### src/rtl/spi_tx_pkg.sv
// Shared types and default sizing for the SPI transmit scheduler and its serializer.
package spi_tx_pkg;

    typedef enum logic [1:0] {
        IDLE  = 2'd0,
        SETUP = 2'd1,
        SHIFT = 2'd2,
        STOP  = 2'd3
    } spi_state_e;

    localparam int DATA_W_DEFAULT = 6;
    localparam int DIV_DEFAULT    = 1;

endpackage

### src/rtl/spi_tx_sched_if.sv
// Requester-side bus of the SPI transmit scheduler: two frame requesters plus serial pins.
interface spi_tx_sched_if #(
    parameter int DATA_W = spi_tx_pkg::DATA_W_DEFAULT
);
    // Handshake: the scheduler raises req_ready[i] for exactly one cycle while IDLE;
    // the word on req_data<i> is taken on the clock edge where req_valid[i] && req_ready[i].
    logic [1:0]             req_valid;
    logic [DATA_W-1:0]      req_data0;
    logic [DATA_W-1:0]      req_data1;
    logic [1:0]             req_ready;
    logic                   grant_id;
    logic                   busy;
    logic                   SCLK;
    logic                   CS;
    logic                   DO;
    spi_tx_pkg::spi_state_e state_dbg;

    modport master (
        output req_valid, req_data0, req_data1,
        input  req_ready, grant_id, busy, SCLK, CS, DO, state_dbg
    );

    modport slave (
        input  req_valid, req_data0, req_data1,
        output req_ready, grant_id, busy, SCLK, CS, DO, state_dbg
    );

endinterface

### src/rtl/spi_serializer.sv
// Shift register, bit counter, SCLK prescaler and DO for one SPI frame.
// Bit order: LSB-first by default, MSB-first when SPI_TX_SCHED_MSB_FIRST_EN is defined.
module spi_serializer
    import spi_tx_pkg::*;
#(
    parameter int DATA_W = DATA_W_DEFAULT,
    parameter int DIV    = DIV_DEFAULT
) (
    input  logic              clk,
    input  logic              rst_n,
    input  logic              load,
    input  logic [DATA_W-1:0] load_data,
    input  spi_state_e        state,
    output logic              setup_done,
    output logic              shift_done,
    output logic              sclk,
    output logic              sdo
);

    localparam int PW = (DIV > 1) ? $clog2(DIV) : 1;
    localparam int CW = $clog2(DATA_W + 1);
    localparam logic [PW-1:0] PRESC_MAX = PW'(DIV - 1);
    localparam logic [CW-1:0] BITS      = CW'(DATA_W);

    logic [PW-1:0]     presc_q;
    logic [CW-1:0]     bit_cnt_q;
    logic [DATA_W-1:0] shreg_q;
    logic [DATA_W-1:0] shreg_next;
    logic              sclk_q;
    logic              presc_end;
    logic              last_bit;
    logic              out_bit;

    assign presc_end = (presc_q == PRESC_MAX);
    assign last_bit  = (bit_cnt_q == BITS);

`ifdef SPI_TX_SCHED_MSB_FIRST_EN
    assign out_bit    = shreg_q[DATA_W-1];
    assign shreg_next = shreg_q << 1;
`else
    assign out_bit    = shreg_q[0];
    assign shreg_next = shreg_q >> 1;
`endif

    always_ff @(posedge clk or negedge rst_n) begin
        if (!rst_n) begin
            presc_q   <= '0;
            bit_cnt_q <= '0;
            shreg_q   <= '0;
            sclk_q    <= 1'b0;
        end else if (load) begin
            presc_q   <= '0;
            bit_cnt_q <= '0;
            shreg_q   <= load_data;
            sclk_q    <= 1'b0;
        end else begin
            case (state)
                SETUP: begin
                    if (presc_end) begin
                        presc_q <= '0;
                        sclk_q  <= 1'b1;
                    end else begin
                        presc_q <= presc_q + PW'(1);
                    end
                end
                SHIFT: begin
                    if (presc_end) begin
                        presc_q <= '0;
                        // A falling edge advances DO; after the last one SCLK stays low.
                        if (sclk_q) begin
                            sclk_q    <= 1'b0;
                            shreg_q   <= shreg_next;
                            bit_cnt_q <= bit_cnt_q + CW'(1);
                        end else if (!last_bit) begin
                            sclk_q <= 1'b1;
                        end
                    end else begin
                        presc_q <= presc_q + PW'(1);
                    end
                end
                default: begin
                    presc_q <= '0;
                    sclk_q  <= 1'b0;
                end
            endcase
        end
    end

    assign setup_done = (state == SETUP) && presc_end;
    assign shift_done = (state == SHIFT) && presc_end && !sclk_q && last_bit;
    assign sclk       = sclk_q;
    assign sdo        = ((state == SETUP) || (state == SHIFT)) && out_bit;

endmodule

### src/rtl/spi_tx_sched.sv
// Two-requester round-robin SPI transmit scheduler: arbiter, frame FSM and chip select.
// Optional MSB-first bit order via SPI_TX_SCHED_MSB_FIRST_EN (handled in spi_serializer).
module spi_tx_sched
    import spi_tx_pkg::*;
#(
    parameter int DATA_W = DATA_W_DEFAULT,
    parameter int DIV    = DIV_DEFAULT
) (
    input  logic           clk,
    input  logic           rst_n,
    spi_tx_sched_if.slave  bus
);

    spi_state_e        state_q;
    spi_state_e        state_d;
    logic              rr_last_q;
    logic              grant_q;
    logic              win;
    logic              accept;
    logic              cs_n;
    logic              busy;
    logic [1:0]        ready;
    logic              setup_done;
    logic              shift_done;
    logic              sclk;
    logic              sdo;
    logic [DATA_W-1:0] load_data;

    // Tie goes to the requester not granted last; rst_n gating keeps ready low during reset.
    assign win       = (bus.req_valid == 2'b11) ? ~rr_last_q : bus.req_valid[1];
    assign accept    = (state_q == IDLE) && (|bus.req_valid) && rst_n;
    assign load_data = win ? bus.req_data1 : bus.req_data0;

    always_comb begin
        state_d = state_q;
        ready   = 2'b00;
        cs_n    = 1'b1;
        busy    = 1'b1;
        case (state_q)
            IDLE: begin
                busy = 1'b0;
                if (accept) begin
                    ready   = {win, ~win};
                    state_d = SETUP;
                end
            end
            SETUP: begin
                cs_n = 1'b0;
                if (setup_done) state_d = SHIFT;
            end
            SHIFT: begin
                cs_n = 1'b0;
                if (shift_done) state_d = STOP;
            end
            STOP: begin
                state_d = IDLE;
            end
            default: begin
                state_d = IDLE;
            end
        endcase
    end

    always_ff @(posedge clk or negedge rst_n) begin
        if (!rst_n) begin
            state_q   <= IDLE;
            rr_last_q <= 1'b1;
            grant_q   <= 1'b0;
        end else begin
            state_q <= state_d;
            if (accept) begin
                rr_last_q <= win;
                grant_q   <= win;
            end
        end
    end

    spi_serializer #(
        .DATA_W (DATA_W),
        .DIV    (DIV)
    ) u_ser (
        .clk        (clk),
        .rst_n      (rst_n),
        .load       (accept),
        .load_data  (load_data),
        .state      (state_q),
        .setup_done (setup_done),
        .shift_done (shift_done),
        .sclk       (sclk),
        .sdo        (sdo)
    );

    assign bus.req_ready = ready;
    assign bus.grant_id  = grant_q;
    assign bus.busy      = busy;
    assign bus.CS        = cs_n;
    assign bus.SCLK      = sclk;
    assign bus.DO        = sdo;
    assign bus.state_dbg = state_q;

endmodule

### src/flat_wrapper.sv
// flat-port wrapper written by rule: the top's interface ports become plain ports
module spi_tx_sched_flat import spi_tx_pkg::*;
#(
    parameter int DATA_W = DATA_W_DEFAULT,
    parameter int DIV    = DIV_DEFAULT
)
  (clk, rst_n, bus_req_valid, bus_req_data0, bus_req_data1, bus_req_ready, bus_grant_id, bus_busy, bus_SCLK, bus_CS, bus_DO, bus_state_dbg);
  spi_tx_sched_if #(.DATA_W(DATA_W)) bus_i ();
  input  logic clk;
  input  logic rst_n;
  input wire logic [$bits(bus_i.req_valid)-1:0] bus_req_valid;
  input wire logic [$bits(bus_i.req_data0)-1:0] bus_req_data0;
  input wire logic [$bits(bus_i.req_data1)-1:0] bus_req_data1;
  output wire logic [$bits(bus_i.req_ready)-1:0] bus_req_ready;
  output wire logic [$bits(bus_i.grant_id)-1:0] bus_grant_id;
  output wire logic [$bits(bus_i.busy)-1:0] bus_busy;
  output wire logic [$bits(bus_i.SCLK)-1:0] bus_SCLK;
  output wire logic [$bits(bus_i.CS)-1:0] bus_CS;
  output wire logic [$bits(bus_i.DO)-1:0] bus_DO;
  output wire logic [$bits(bus_i.state_dbg)-1:0] bus_state_dbg;
  assign bus_i.req_valid = bus_req_valid;
  assign bus_i.req_data0 = bus_req_data0;
  assign bus_i.req_data1 = bus_req_data1;
  assign bus_req_ready = bus_i.req_ready;
  assign bus_grant_id = bus_i.grant_id;
  assign bus_busy = bus_i.busy;
  assign bus_SCLK = bus_i.SCLK;
  assign bus_CS = bus_i.CS;
  assign bus_DO = bus_i.DO;
  assign bus_state_dbg = bus_i.state_dbg;
  spi_tx_sched #(.DATA_W(DATA_W), .DIV(DIV)) u_core (.clk(clk), .rst_n(rst_n), .bus(bus_i));
endmodule
### config.mk
export PLATFORM = asap7
export DESIGN_NAME = spi_tx_sched_flat
export DESIGN_NICKNAME = d
export VERILOG_FILES = /design/src/rtl/spi_tx_pkg.sv /design/src/rtl/spi_tx_sched_if.sv /design/src/rtl/spi_serializer.sv /design/src/rtl/spi_tx_sched.sv /design/src/flat_wrapper.sv
export SDC_FILE = /design/constraint.sdc
export NUM_CORES = 1
export LEC_CHECK = 0
export ABC_AREA = 1
export BUFFER_PORTS_ARGS = -buffer_cell BUFx2_ASAP7_75t_R
export CORE_ASPECT_RATIO = 0.5
export CORE_UTILIZATION = 35
export CORNER = WC
export CTS_CLUSTER_SIZE = 30
export DETAILED_ROUTE_END_ITERATION = 10
export MAX_ROUTING_LAYER = M5
export PLACE_DENSITY = 0.55
export RECOVER_POWER = 50
export SLEW_MARGIN = 30
export SYNTH_ARGS = -nofsm -noshare
export SYNTH_HDL_FRONTEND = slang
export SYNTH_HIERARCHICAL = 1
export SYNTH_MINIMUM_KEEP_SIZE = 0
export SYNTH_SLANG_ARGS = --single-unit
### constraint.sdc
# times in ps, capacitances in fF
create_clock -name clk -period 410 [get_ports clk]
set_input_delay 61.5 -clock clk [delete_from_list [all_inputs] [get_ports clk]]
set_output_delay 61.5 -clock clk [all_outputs]
set_load 1 [all_outputs]
* After elaboration in Yosys (flattened, before gate mapping) *
Index checks and enable logic that the tools add are counted.

operators by class
  shift operators = 0
  reduce and logical (&&, ||, !) cells = 17
  divide/modulo/power cells = 0
  multiplexer cells = 27
  $lt $le $gt $ge = 0
  equal/unequal tests = 11
  multipliers = 0
  add/subtract/negate cells = 2
  bitwise logic cells = 3

operators with widths
  cell                   count
  $mux W6                5
  $mux W3                4
  $mux W1                11
  $mux W2                5
  $ne A2 B1 Y1 const B   4
  $pmux W2 S4            1
  $logic_and A1 B1 Y1    7
  $eq A2 B2 Y1 const B   3
  $ne A3 B2 Y1 const B   2
  $reduce_and A3 Y1      2
  $reduce_bool A2 Y1     2
  $reduce_or A2 Y1       2
  $add A3 B1 Y3 const B  1
  $eq A3 B3 Y1 const B   1
  $not A1 Y1             3
  $eq A2 B1 Y1 const B   1
  $logic_not A2 Y1       1
  $pmux W1 S2            1
  $reduce_and A2 Y1      1
  $add A1 B1 Y1 const B  1
  $logic_not A1 Y1       1
  $logic_or A1 B1 Y1     1

storage, ports and cells
  output and inout port bits = 9
  bits of input ports = 16
  logic and storage cells = 67
  ROM bits = 0
  memories = 0
  RAM bits = 0
  flip-flop bits (word level) = 15
  latch bits = 0

* Longest topological paths before layout *
Gate-level depths: netlist of run 1.

  depth after elaboration = 6
  depth in mapped cells = 9
  mapped depth without buffers = 9

* Modules after synthesis *
Netlist of run 1, hierarchy kept.

by module, submodules not included
  module          seq. area each (sq um)  area an instance (sq um)  times used  cells an instance
  spi_serializer  3.791                   9.842                     1           76
  spi_tx_sched    1.516                   6.153                     1           51

* Worst setup path before layout of run 1 *
No wires, ideal clock.

  kind = reg2reg
  start point = reg u_core.state_q[0], in the netlist u_core/bus.state_dbg[0]
  end point = reg u_core.state_q[0], in the netlist u_core/bus.state_dbg[0]
  required time = 374.7 ps
  cell stages (with the launch flop) = 10
  buffers on the path = 0
  arrival = 360.6 ps
  clock period less this slack = 395.9 ps
  setup slack = 14.1 ps
  setup time = 35.3 ps
  cell sequence = DFFASRHQNx1 INVx1 INVx1 AND3x1 INVx1 NOR2x1 INVx1 NOR3x1 NOR2x1 NAND2x2

on the way
  word-level cells in the longest chain between the ends = 6
  elaborated cells on any way between the ends = 15
  those cells by class = eq/ne: 6; mux: 1; reduce/logical: 8

RTL lines
  element                             line                  source
  from (decl)                         spi_tx_sched.sv:14    spi_state_e state_q;
  from (signal assigned)              spi_tx_sched.sv:70    state_q <= state_d;
  $eq A2 B2 Y1                        spi_serializer.sv:90  assign shift_done = (state == SHIFT) && presc_end && !sclk_q && last_bit;
  $logic_and A1 B1 Y1 (3 in a row)    spi_serializer.sv:90
  net u_core.shift_done               spi_tx_sched.sv:24    logic shift_done;
  $ne A2 B1 Y1 (no source line)       n/a
  $reduce_and A3 Y1 (no source line)  n/a

The timed path passes the listed nets, and every way through them passes these cells.
A chain may end at the register's enable or synchronous reset.

* Worst setup path in the final report of run 1 *
  start point = reg u_core.state_q[0], in the netlist u_core/bus.state_dbg[0]
  end point = out bus_req_ready[1]

on the way
  word-level cells in the longest chain between the ends = 5

RTL lines
  element                           line                                    source
  $logic_not A2 Y1 (*)              spi_tx_sched.sv:31, spi_tx_sched.sv:39
  $logic_and A1 B1 Y1 (2 in a row)  spi_tx_sched.sv:31                      assign accept = (state_q == IDLE) && (|bus.req_valid) && rst_n;
  $mux W2                           spi_tx_sched.sv:42                      if (accept) begin
  $mux W2 (*)                       spi_tx_sched.sv:39                      case (state_q)
  to (decl)                         flat_wrapper.sv:14                      output wire logic [$bits(bus_i.req_ready)-1:0] bus_req_ready;

Every way passes the cells marked *; elsewhere a longest branch is shown, timed or not.

==> flow_summary.json, run 1 <==
{
  "outcome": "completed",
  "rsz0062_at_grt": "yes",
  "cts_root_buf": "BUFx2",
  "cts_inserted_buffers": 3,
  "wire_per_inst_um": 1.27,
  "slew_violations": 0,
  "ir_drop_v": 0.00242,
  "io_buffers": 24,
  "switchingPower_mw": 0.0975,
  "finalHoldViolCount": 0,
  "power_mw": 0.219,
  "ys_types": 23,
  "grt_pass1_wl_um": 468,
  "drc_errors": 0,
  "min_period_ps": 402,
  "synth_fa_ha_area_frac": 0,
  "yosys_warnings": 34,
  "area_delta_synth_final_pct": 26.9,
  "fin_nets": 193,
  "crit_fanout": 3,
  "arrival_ps": 340,
  "avgSynthCellArea_sq_um": 0.126,
  "path_class": "reg2out",
  "gp_congestion": 0.548,
  "fin_util": 0.465,
  "finClkSkew_ps": 6.57,
  "async_flop_share": 1.00,
  "cpMaxStageDelayCell": "DFFASRHQNx1",
  "swShare": 0.446,
  "p_leak_nw": 202,
  "powerDensity_nw_per_um2": 10800,
  "internal_power_mw": 0.121,
  "dr.pass1.iters": 2,
  "ios": 25,
  "num_antenna_cells": 0,
  "yosysMostFrequentCell": "INVx1",
  "synth-simple-area-share": 0.338,
  "cap_violations": 0,
  "cts_buffer_depth": 2,
  "grt_overflow": 0,
  "cts_tree": "built",
  "die_w_um": 11.6,
  "ant_nets": 0,
  "syn_area_sq_um": 16.0,
  "num_rows": 17,
  "start_kind": "register",
  "initial_core_util": 0.367,
  "clock_latency_ps": 64,
  "grt_max_degree": 15,
  "synth_ff_type": "DFFASRHQNx1",
  "yosys_register_bits": 14,
  "slowest_delay_ps": 119,
  "die_area_sq_um": 78.4,
  "synth_comb_area_leader": "simple AND/OR/NAND/NOR gates",
  "fillers": 261,
  "rr_worst_depth": 8,
  "synth_xor_area_frac": 0.0100,
  "synth_area_leaders": "DFFASRHQNx1, OAI21x1, NAND2x2",
  "wirelength_um": 267,
  "drt_iter0_drc": 7,
  "htree_num_levels": 1,
  "crit_chain": "BUFx3, AND3x1, NAND2x2, INVx2, BUFx2",
  "slew-limit-headroom": 0.682,
  "synth_area_leader_cell": "DFFASRHQNx1",
  "viasPerCell": 5.18,
  "max_freq_mhz": 2490,
  "worstReg2RegEnd": "u_core/u_ser/shreg_q[2]$_DFFE_PN0P_",
  "grt_util_all_layers": 0.0613,
  "p_clk_frac": 0.104,
  "clk_pin_slew_ps": 43,
  "endpoint_kind": "output pin",
  "dp_hpwl_um": 220,
  "setup_viol": 0,
  "p_comb_frac": 0.609,
  "synth_compound_area_frac": 0.192,
  "vias": 1087,
  "required_ps": 349,
  "final_layout_size_suffix_gt1_frac": 0.409,
  "cts_sinks": 14,
  "seqPwrFrac": 0.287,
  "synth_common_cells": "INVx1, OAI21x1, DFFASRHQNx1, NAND2x1",
  "die_h_um": 6.78,
  "grt_pass1_vias": 1062,
  "period_share": 0.980,
  "tightestPinTransition_ps": 102,
  "synth_cells": 127,
  "yosysTopAreaCellShare": 0.332,
  "hold_class": "in2async",
  "ys_seq_area_frac": 0.332,
  "core_area_sq_um": 43.6,
  "reg2reg_from": "u_core/bus.state_dbg[0]$_DFFE_PN0P_",
  "r2r_slack_ps": 23
}
## through the flow
stage	TNS (ps)	hold slack (ps)	area (sq um)	instances	worst slack, ps
2_1_floorplan	0	18.7	16.5	139	14.1
3_3_place_gp	0	98.5	19.4	201	43.1
3_5_place_dp	0	102	19.4	201	43.1
4_1_cts	0	30.0	20.2	209	0.696
5_1_grt	-2.30	32.3	20.3	210	-2.10
6_report	0	30.8	20.3	210	8.23
## sequential cells by signal, summed over array words and instances (netlist names)
| name | flops |
|---|---|
| u_core/bus.grant_id | 1 |
| u_core/bus.state_dbg | 2 |
| u_core/rr_last_q | 1 |
| u_core/u_ser/bit_cnt_q | 3 |
| u_core/u_ser/shreg_q | 6 |
| u_core/u_ser/sclk | 1 |
## cell type report
type / instances / area (sq um) / share of cell area
multi-input combinational: 77 / 8.65 / 0.426
inverter: 31 / 1.56 / 0.0769
sequential: 14 / 5.31 / 0.261
clock buffer: 4 / 0.394 / 0.0194
tie: 14 / 0.612 / 0.0302
timing repair buffer: 36 / 2.78 / 0.137
tap: 34 / 0.991 / 0.0489
## placed cells by master, fill, tap and decap left out, types with 2 or more instances in the layout
master and count:
BUFx2 32, INVx1 22, OAI21x1 16, NAND2x1 14
DFFASRHQNx1 14, TIEHIx1 14, NAND2x2 10, NOR2x1 10
INVx2 7, AOI21x1 7, BUFx3 6, AND2x2 4
NOR3x1 3, OA21x2 3, AND2x4 2, NOR2x2 2
AND3x1 2
## cell families after synthesis
group                     Yosys count
and+or+nand+nor                    49
buffers and inverters              34
AOI/OAI and AO/OA                  27
DFF                                14
other                               2
xor gates and xnor gates            1
## worst max path at each step
stage                                                   start                                  end  slack (ps)  cells past startpoint
after floorplan           u_core/bus.state_dbg[0]$_DFFE_PN0P_  u_core/bus.state_dbg[0]$_DFFE_PN0P_          14                      9
after global placement    u_core/bus.state_dbg[0]$_DFFE_PN0P_  u_core/bus.state_dbg[0]$_DFFE_PN0P_          43                      9
after detailed placement  u_core/bus.state_dbg[0]$_DFFE_PN0P_  u_core/bus.state_dbg[0]$_DFFE_PN0P_          43                      9
after CTS                 u_core/bus.state_dbg[0]$_DFFE_PN0P_                     bus_req_ready[1]         0.7                      5
after global routing      u_core/bus.state_dbg[0]$_DFFE_PN0P_                     bus_req_ready[1]          -2                      5
final                     u_core/bus.state_dbg[0]$_DFFE_PN0P_                     bus_req_ready[1]           8                      5
## worst max-delay path: cells and delay by family, from the launching register on
family | cells | cell delay, ps
buffers and inverters | 3 | 91
and+or+nand+nor | 2 | 66
DFF | 1 | 119
## power groups by stage
stage	Clock [mW]	Sequential, mW	Combinational (mW)
2_1_floorplan	0	0.0638	0.104
3_3_place_gp	0	0.0632	0.129
3_5_place_dp	0	0.0632	0.129
4_1_cts	0.0235	0.0627	0.133
5_1_grt	0.0247	0.0636	0.141
6_report	0.0228	0.0627	0.133
## routing by layer
layer	share of wire	wire, um	global-route usage
M2	0.46	123	0.111
M3	0.43	115	0.0873
M4	0.052	14	0.0153
M5	0.049	13	0.0158
M6	0	0	-
M7	0	0	-
## timing repair
item,CTS,global route
setup buffers,4,1
gates resized for setup,1,2
pin swaps,1,0
hold buffers,0,0
setup endpoints to repair,3,2
Power figures use the tool's default switching activity.
==> run 2: changes to the inputs <==
--- a/config.mk
+++ b/config.mk
@@ -13,7 +13,7 @@
 export CTS_CLUSTER_SIZE = 30
 export DETAILED_ROUTE_END_ITERATION = 10
 export MAX_ROUTING_LAYER = M5
-export PLACE_DENSITY = 0.55
+export PLACE_DENSITY = 0.54
 export RECOVER_POWER = 50
 export SLEW_MARGIN = 30
 export SYNTH_ARGS = -nofsm -noshare
==> flow_summary.json, run 2 (synthesis gave the netlist of run 1 again) <==
{
  "power_mw": 0.222,
  "fillers": 267,
  "period_share": 0.970,
  "dr.pass1.iters": 2,
  "clock_latency_ps": 65,
  "path_class": "reg2out",
  "crit_fanout": 11,
  "wire_per_inst_um": 1.29,
  "wl_m2_um": 126,
  "fin_util": 0.471,
  "top_layer": "M5",
  "setup_viol": 0,
  "slew_violations": 0,
  "cts_sinks": 14,
  "ant_nets": 0,
  "largest_register_ffs": 6,
  "num_rows": 17,
  "rr_worst_depth": 8,
  "design_area_sq_um": 20.5,
  "num_antenna_cells": 0,
  "grt_util_all_layers": 0.0609,
  "cts_inserted_buffers": 3,
  "arrival_ps": 336,
  "die_h_um": 6.78,
  "initial_core_util": 0.367,
  "finalHoldViolCount": 0,
  "start_kind": "register",
  "io_buffers": 24,
  "die_w_um": 11.6,
  "grt_pass1_wl_um": 459,
  "drc_errors": 0,
  "p_leak_nw": 207,
  "endpoint_kind": "output pin",
  "core_area_sq_um": 43.6,
  "final_layout_size_suffix_gt1_frac": 0.419,
  "hold_class": "in2async",
  "grt_pass1_vias": 1003,
  "reg2reg_from": "u_core/bus.state_dbg[0]$_DFFE_PN0P_",
  "m3_length_um": 118,
  "final_cells": 213,
  "final_common_cell": "BUFx2",
  "powerDensity_nw_per_um2": 10800,
  "postPlaceCellArea_sq_um": 19.5,
  "max_freq_mhz": 2510,
  "wirelength_um": 275,
  "cap_violations": 0,
  "outcome": "completed",
  "tightestPinTransition_ps": 101,
  "regMostFlops": "u_core/u_ser/shreg_q",
  "hold_buffers": 0,
  "cts_buffer_depth": 2,
  "worstReg2RegEnd": "u_core/u_ser/shreg_q[2]$_DFFE_PN0P_",
  "htree_num_levels": 1,
  "dp_hpwl_um": 219,
  "vias": 1101,
  "r2r_slack_ps": 23,
  "ir_drop_v": 0.00229,
  "cts_tree": "built",
  "required_ps": 349,
  "layout_common_cells": "BUFx2, INVx1, OAI21x1",
  "min_period_ps": 398,
  "grt_overflow": 0,
  "slew-limit-headroom": 0.684,
  "viasPerCell": 5.17,
  "drt_iter0_drc": 30,
  "dr_wl_m4_um": 19,
  "gp_congestion": 0.547,
  "placedCellCount": 202,
  "cts_root_buf": "BUFx2",
  "rsz0062_at_grt": "yes",
  "finClkSkew_ps": 6.69,
  "die_area_sq_um": 78.4,
  "ios": 25,
  "grt_max_degree": 15,
  "area_delta_synth_final_pct": 28.4,
  "clk_pin_slew_ps": 46,
  "fin_nets": 196
}
==> run 2: through the flow <==
step | setup TNS (ps) | worst slack (ps) | hold slack, ps
4_1_cts | 0 | 0.605 | 30.8
3_5_place_dp | 0 | 38.6 | 102
2_1_floorplan | 0 | 14.1 | 18.7
5_1_grt | -0.851 | -0.851 | 31.7
3_3_place_gp | 0 | 42.9 | 99.6
6_report | 0 | 12.2 | 29.3
==> run 2: repair_timing <==
| item | 4_1_cts | 5_1_grt |
|---|---|---|
| gates resized for setup | 2 | 1 |
| pin swaps | 0 | 1 |
| endpoints found under the hold margin | 0 | 0 |
| setup buffers | 2 | 5 |
| setup endpoints to repair | 2 | 2 |
==> run 2: worst max-delay path, cell delays in order (launching register included) <==
cell and delay, ps:
DFFASRHQNx1 104, OAI21x1 54, BUFx6f 55, AND2x4 32, BUFx2 26
==> run 2: how the worst max path moves through the flow <==
stage	start	endpoint	slack [ps]	depth (start not counted)
after floorplan	u_core/bus.state_dbg[0]$_DFFE_PN0P_	u_core/bus.state_dbg[0]$_DFFE_PN0P_	14	9
after global placement	u_core/bus.state_dbg[0]$_DFFE_PN0P_	u_core/bus.state_dbg[0]$_DFFE_PN0P_	43	9
after detailed placement	u_core/bus.state_dbg[0]$_DFFE_PN0P_	u_core/bus.state_dbg[0]$_DFFE_PN0P_	39	9
after CTS	u_core/bus.state_dbg[0]$_DFFE_PN0P_	bus_DO	0.6	5
after global routing	u_core/bus.state_dbg[0]$_DFFE_PN0P_	bus_DO	-0.9	5
final	u_core/rr_last_q$_DFFE_PN1P_	bus_req_ready[0]	12	4
==> run 2: power by group <==
| part | leakage [nW] | switching (mW) | total [mW] | internal [mW] |
|---|---|---|---|---|
| Combinational | 170 | 0.0760 | 0.136 | 0.0601 |
| Sequential | 30.4 | 0.0116 | 0.0625 | 0.0509 |
| Clock | 6.13 | 0.0110 | 0.0233 | 0.0123 |
==> run 2: area by class of cell <==
class                           instances  area (sq um)  share of cell area
Tie cell                               14         0.612              0.0298
Clock buffer                            4         0.394              0.0192
Inverter                               31          1.56              0.0759
Sequential cell                        14          5.31               0.258
Multi-Input combinational cell         77          8.65               0.421
Timing Repair Buffer                   39          3.03               0.148
Tap cell                               34         0.991              0.0483
==> run 2: per-layer routing <==
metal / GRT usage / up-vias
M7: - / -
M6: - / 0
M5: 0.0140 / 0
M4: 0.0158 / 14
M3: 0.0799 / 42
M2: 0.118 / 577
M1: - / 468
==> run 3: changes to the inputs <==
--- a/config.mk
+++ b/config.mk
@@ -6,14 +6,15 @@
 export NUM_CORES = 1
 export LEC_CHECK = 0
 export ABC_AREA = 1
-export BUFFER_PORTS_ARGS = -buffer_cell BUFx2_ASAP7_75t_R
+export CAP_MARGIN = 10
 export CORE_ASPECT_RATIO = 0.5
-export CORE_UTILIZATION = 35
+export CORE_UTILIZATION = 30
 export CORNER = WC
 export CTS_CLUSTER_SIZE = 30
 export DETAILED_ROUTE_END_ITERATION = 10
+export DONT_BUFFER_PORTS = 1
 export MAX_ROUTING_LAYER = M5
-export PLACE_DENSITY = 0.54
+export PLACE_DENSITY = 0.44
 export RECOVER_POWER = 50
 export SLEW_MARGIN = 30
 export SYNTH_ARGS = -nofsm -noshare
==> flow_summary.json, run 3 (synthesis gave the netlist of run 1 again) <==
{
  "viasPerCell": 5.34,
  "wirelength_um": 273,
  "num_antenna_cells": 0,
  "slew_violations": 0,
  "regMostFlops": "u_core/u_ser/shreg_q",
  "num_rows": 18,
  "ant_nets": 0,
  "die_w_um": 12.3,
  "path_class": "reg2out",
  "cts_sinks": 14,
  "dr.pass1.iters": 2,
  "core_area_sq_um": 49.9,
  "period_share": 0.965,
  "worstReg2RegEnd": "u_core/u_ser/shreg_q[4]$_DFFE_PN0P_",
  "gp_congestion": 0.534,
  "outcome": "completed",
  "wire_per_inst_um": 1.47,
  "dp_hpwl_um": 211,
  "max_freq_mhz": 2530,
  "powerDensity_nw_per_um2": 10900,
  "grt_util_all_layers": 0.0566,
  "grt_overflow": 0,
  "initial_core_util": 0.321,
  "htree_num_levels": 1,
  "cap_violations": 0,
  "finalHoldViolCount": 0,
  "min_period_ps": 395,
  "hold_class": "in2async",
  "cts_root_buf": "BUFx2",
  "clock_latency_ps": 63,
  "clk_pin_slew_ps": 40,
  "vias": 993,
  "arrival_ps": 334,
  "ios": 25,
  "start_kind": "register",
  "layout_common_cells": "INVx1, OAI21x1, NAND2x1, DFFASRHQNx1, TIEHIx1",
  "slew-limit-headroom": 0.671,
  "setup_viol": 0,
  "reg2reg_from": "u_core/bus.state_dbg[0]$_DFFE_PN0P_",
  "cts_buffer_depth": 2,
  "p_leak_nw": 173,
  "fillers": 281,
  "placedCellCount": 178,
  "ir_drop_v": 0.00357,
  "largest_register_ffs": 6,
  "crit_fanout": 3,
  "io_buffers": 0,
  "rr_worst_depth": 7,
  "required_ps": 349,
  "final_layout_size_suffix_gt1_frac": 0.300,
  "finClkSkew_ps": 4.84,
  "fin_setup_tns_ps": 0,
  "r2r_slack_ps": 51,
  "drt_iter0_drc": 8,
  "die_h_um": 7.16,
  "grt_pass1_vias": 989,
  "cts_tree": "built",
  "final_common_cell": "INVx1",
  "endpoint_kind": "output pin",
  "rsz0062_at_grt": "no",
  "cts_inserted_buffers": 3,
  "die_area_sq_um": 88.3,
  "grt_max_degree": 16,
  "final_cells": 186,
  "drc_errors": 0,
  "fin_nets": 168,
  "grt_pass1_wl_um": 473,
  "tightestPinTransition_ps": 105,
  "area_delta_synth_final_pct": 15.3
}
## run 3: critical path: stages, from the launching register on
cell and delay, ps:
DFFASRHQNx1 110, BUFx2 41, BUFx2 35, AND3x1 34
NAND2x2 33, INVx2 17
## run 3: power breakdown
part           switching (mW)  leakage, nW  internal (mW)
Combinational          0.0727          140         0.0507
Clock                  0.0101         2.83        0.00590
Sequential             0.0107         30.4         0.0509
## run 3: cell type report
type | count | area, sq um | share of cell area
Multi-Input combinational cell | 77 | 8.65 | 0.469
Sequential cell | 14 | 5.31 | 0.288
Inverter | 31 | 1.55 | 0.0838
Timing Repair Buffer | 11 | 1.06 | 0.0577
Tap cell | 36 | 1.05 | 0.0569
Tie cell | 14 | 0.612 | 0.0332
Clock buffer | 3 | 0.219 | 0.0119
## run 3: timing repair
action / 4_1_cts / 5_1_grt
hold endpoints to repair: 14 / 0
setup endpoints to repair: 1 / 2
setup buffers: 3 / 1
hold buffers: 1 / 0
resized for setup: 0 / 3
## run 3: metrics by stage
stage,hold slack (ps),setup slack (ps),util,power [mW],cell area (sq um)
2_1_floorplan,18.7,14.1,-,0.168,16.5
3_3_place_gp,22.7,34.5,0.355,0.180,17.7
3_5_place_dp,22.4,33.4,0.355,0.180,17.7
4_1_cts,1.35,1.96,0.365,0.201,18.2
5_1_grt,2.68,2.48,0.370,0.213,18.4
6_report,2.57,14.5,0.370,0.201,18.4
## run 3: per-layer routing
| metal | global-route usage | wire length (um) | part of all wire |
|---|---|---|---|
| M7 | - | 0 | 0 |
| M6 | - | 0 | 0 |
| M5 | 0.0134 | 9 | 0.033 |
| M4 | 0.0228 | 24 | 0.088 |
| M3 | 0.0748 | 113 | 0.41 |
| M2 | 0.103 | 125 | 0.46 |
## run 3: worst max-delay path by stage
| stage | startpoint | end | slack [ps] | depth (start not counted) |
|---|---|---|---|---|
| finish | u_core/bus.state_dbg[0]$_DFFE_PN0P_ | bus_req_ready[1] | 15 | 5 |
| global route | u_core/bus.state_dbg[0]$_DFFE_PN0P_ | bus_req_ready[1] | 2 | 5 |
| CTS | u_core/rr_last_q$_DFFE_PN1P_ | bus_req_ready[1] | 2 | 5 |
| detailed placement | u_core/bus.state_dbg[1]$_DFFE_PN0P_ | u_core/u_ser/bit_cnt_q[2]$_DFFE_PN0P_ | 33 | 7 |
| global placement | u_core/bus.state_dbg[1]$_DFFE_PN0P_ | u_core/u_ser/bit_cnt_q[2]$_DFFE_PN0P_ | 35 | 7 |
| floorplan | u_core/bus.state_dbg[0]$_DFFE_PN0P_ | u_core/bus.state_dbg[0]$_DFFE_PN0P_ | 14 | 9 |
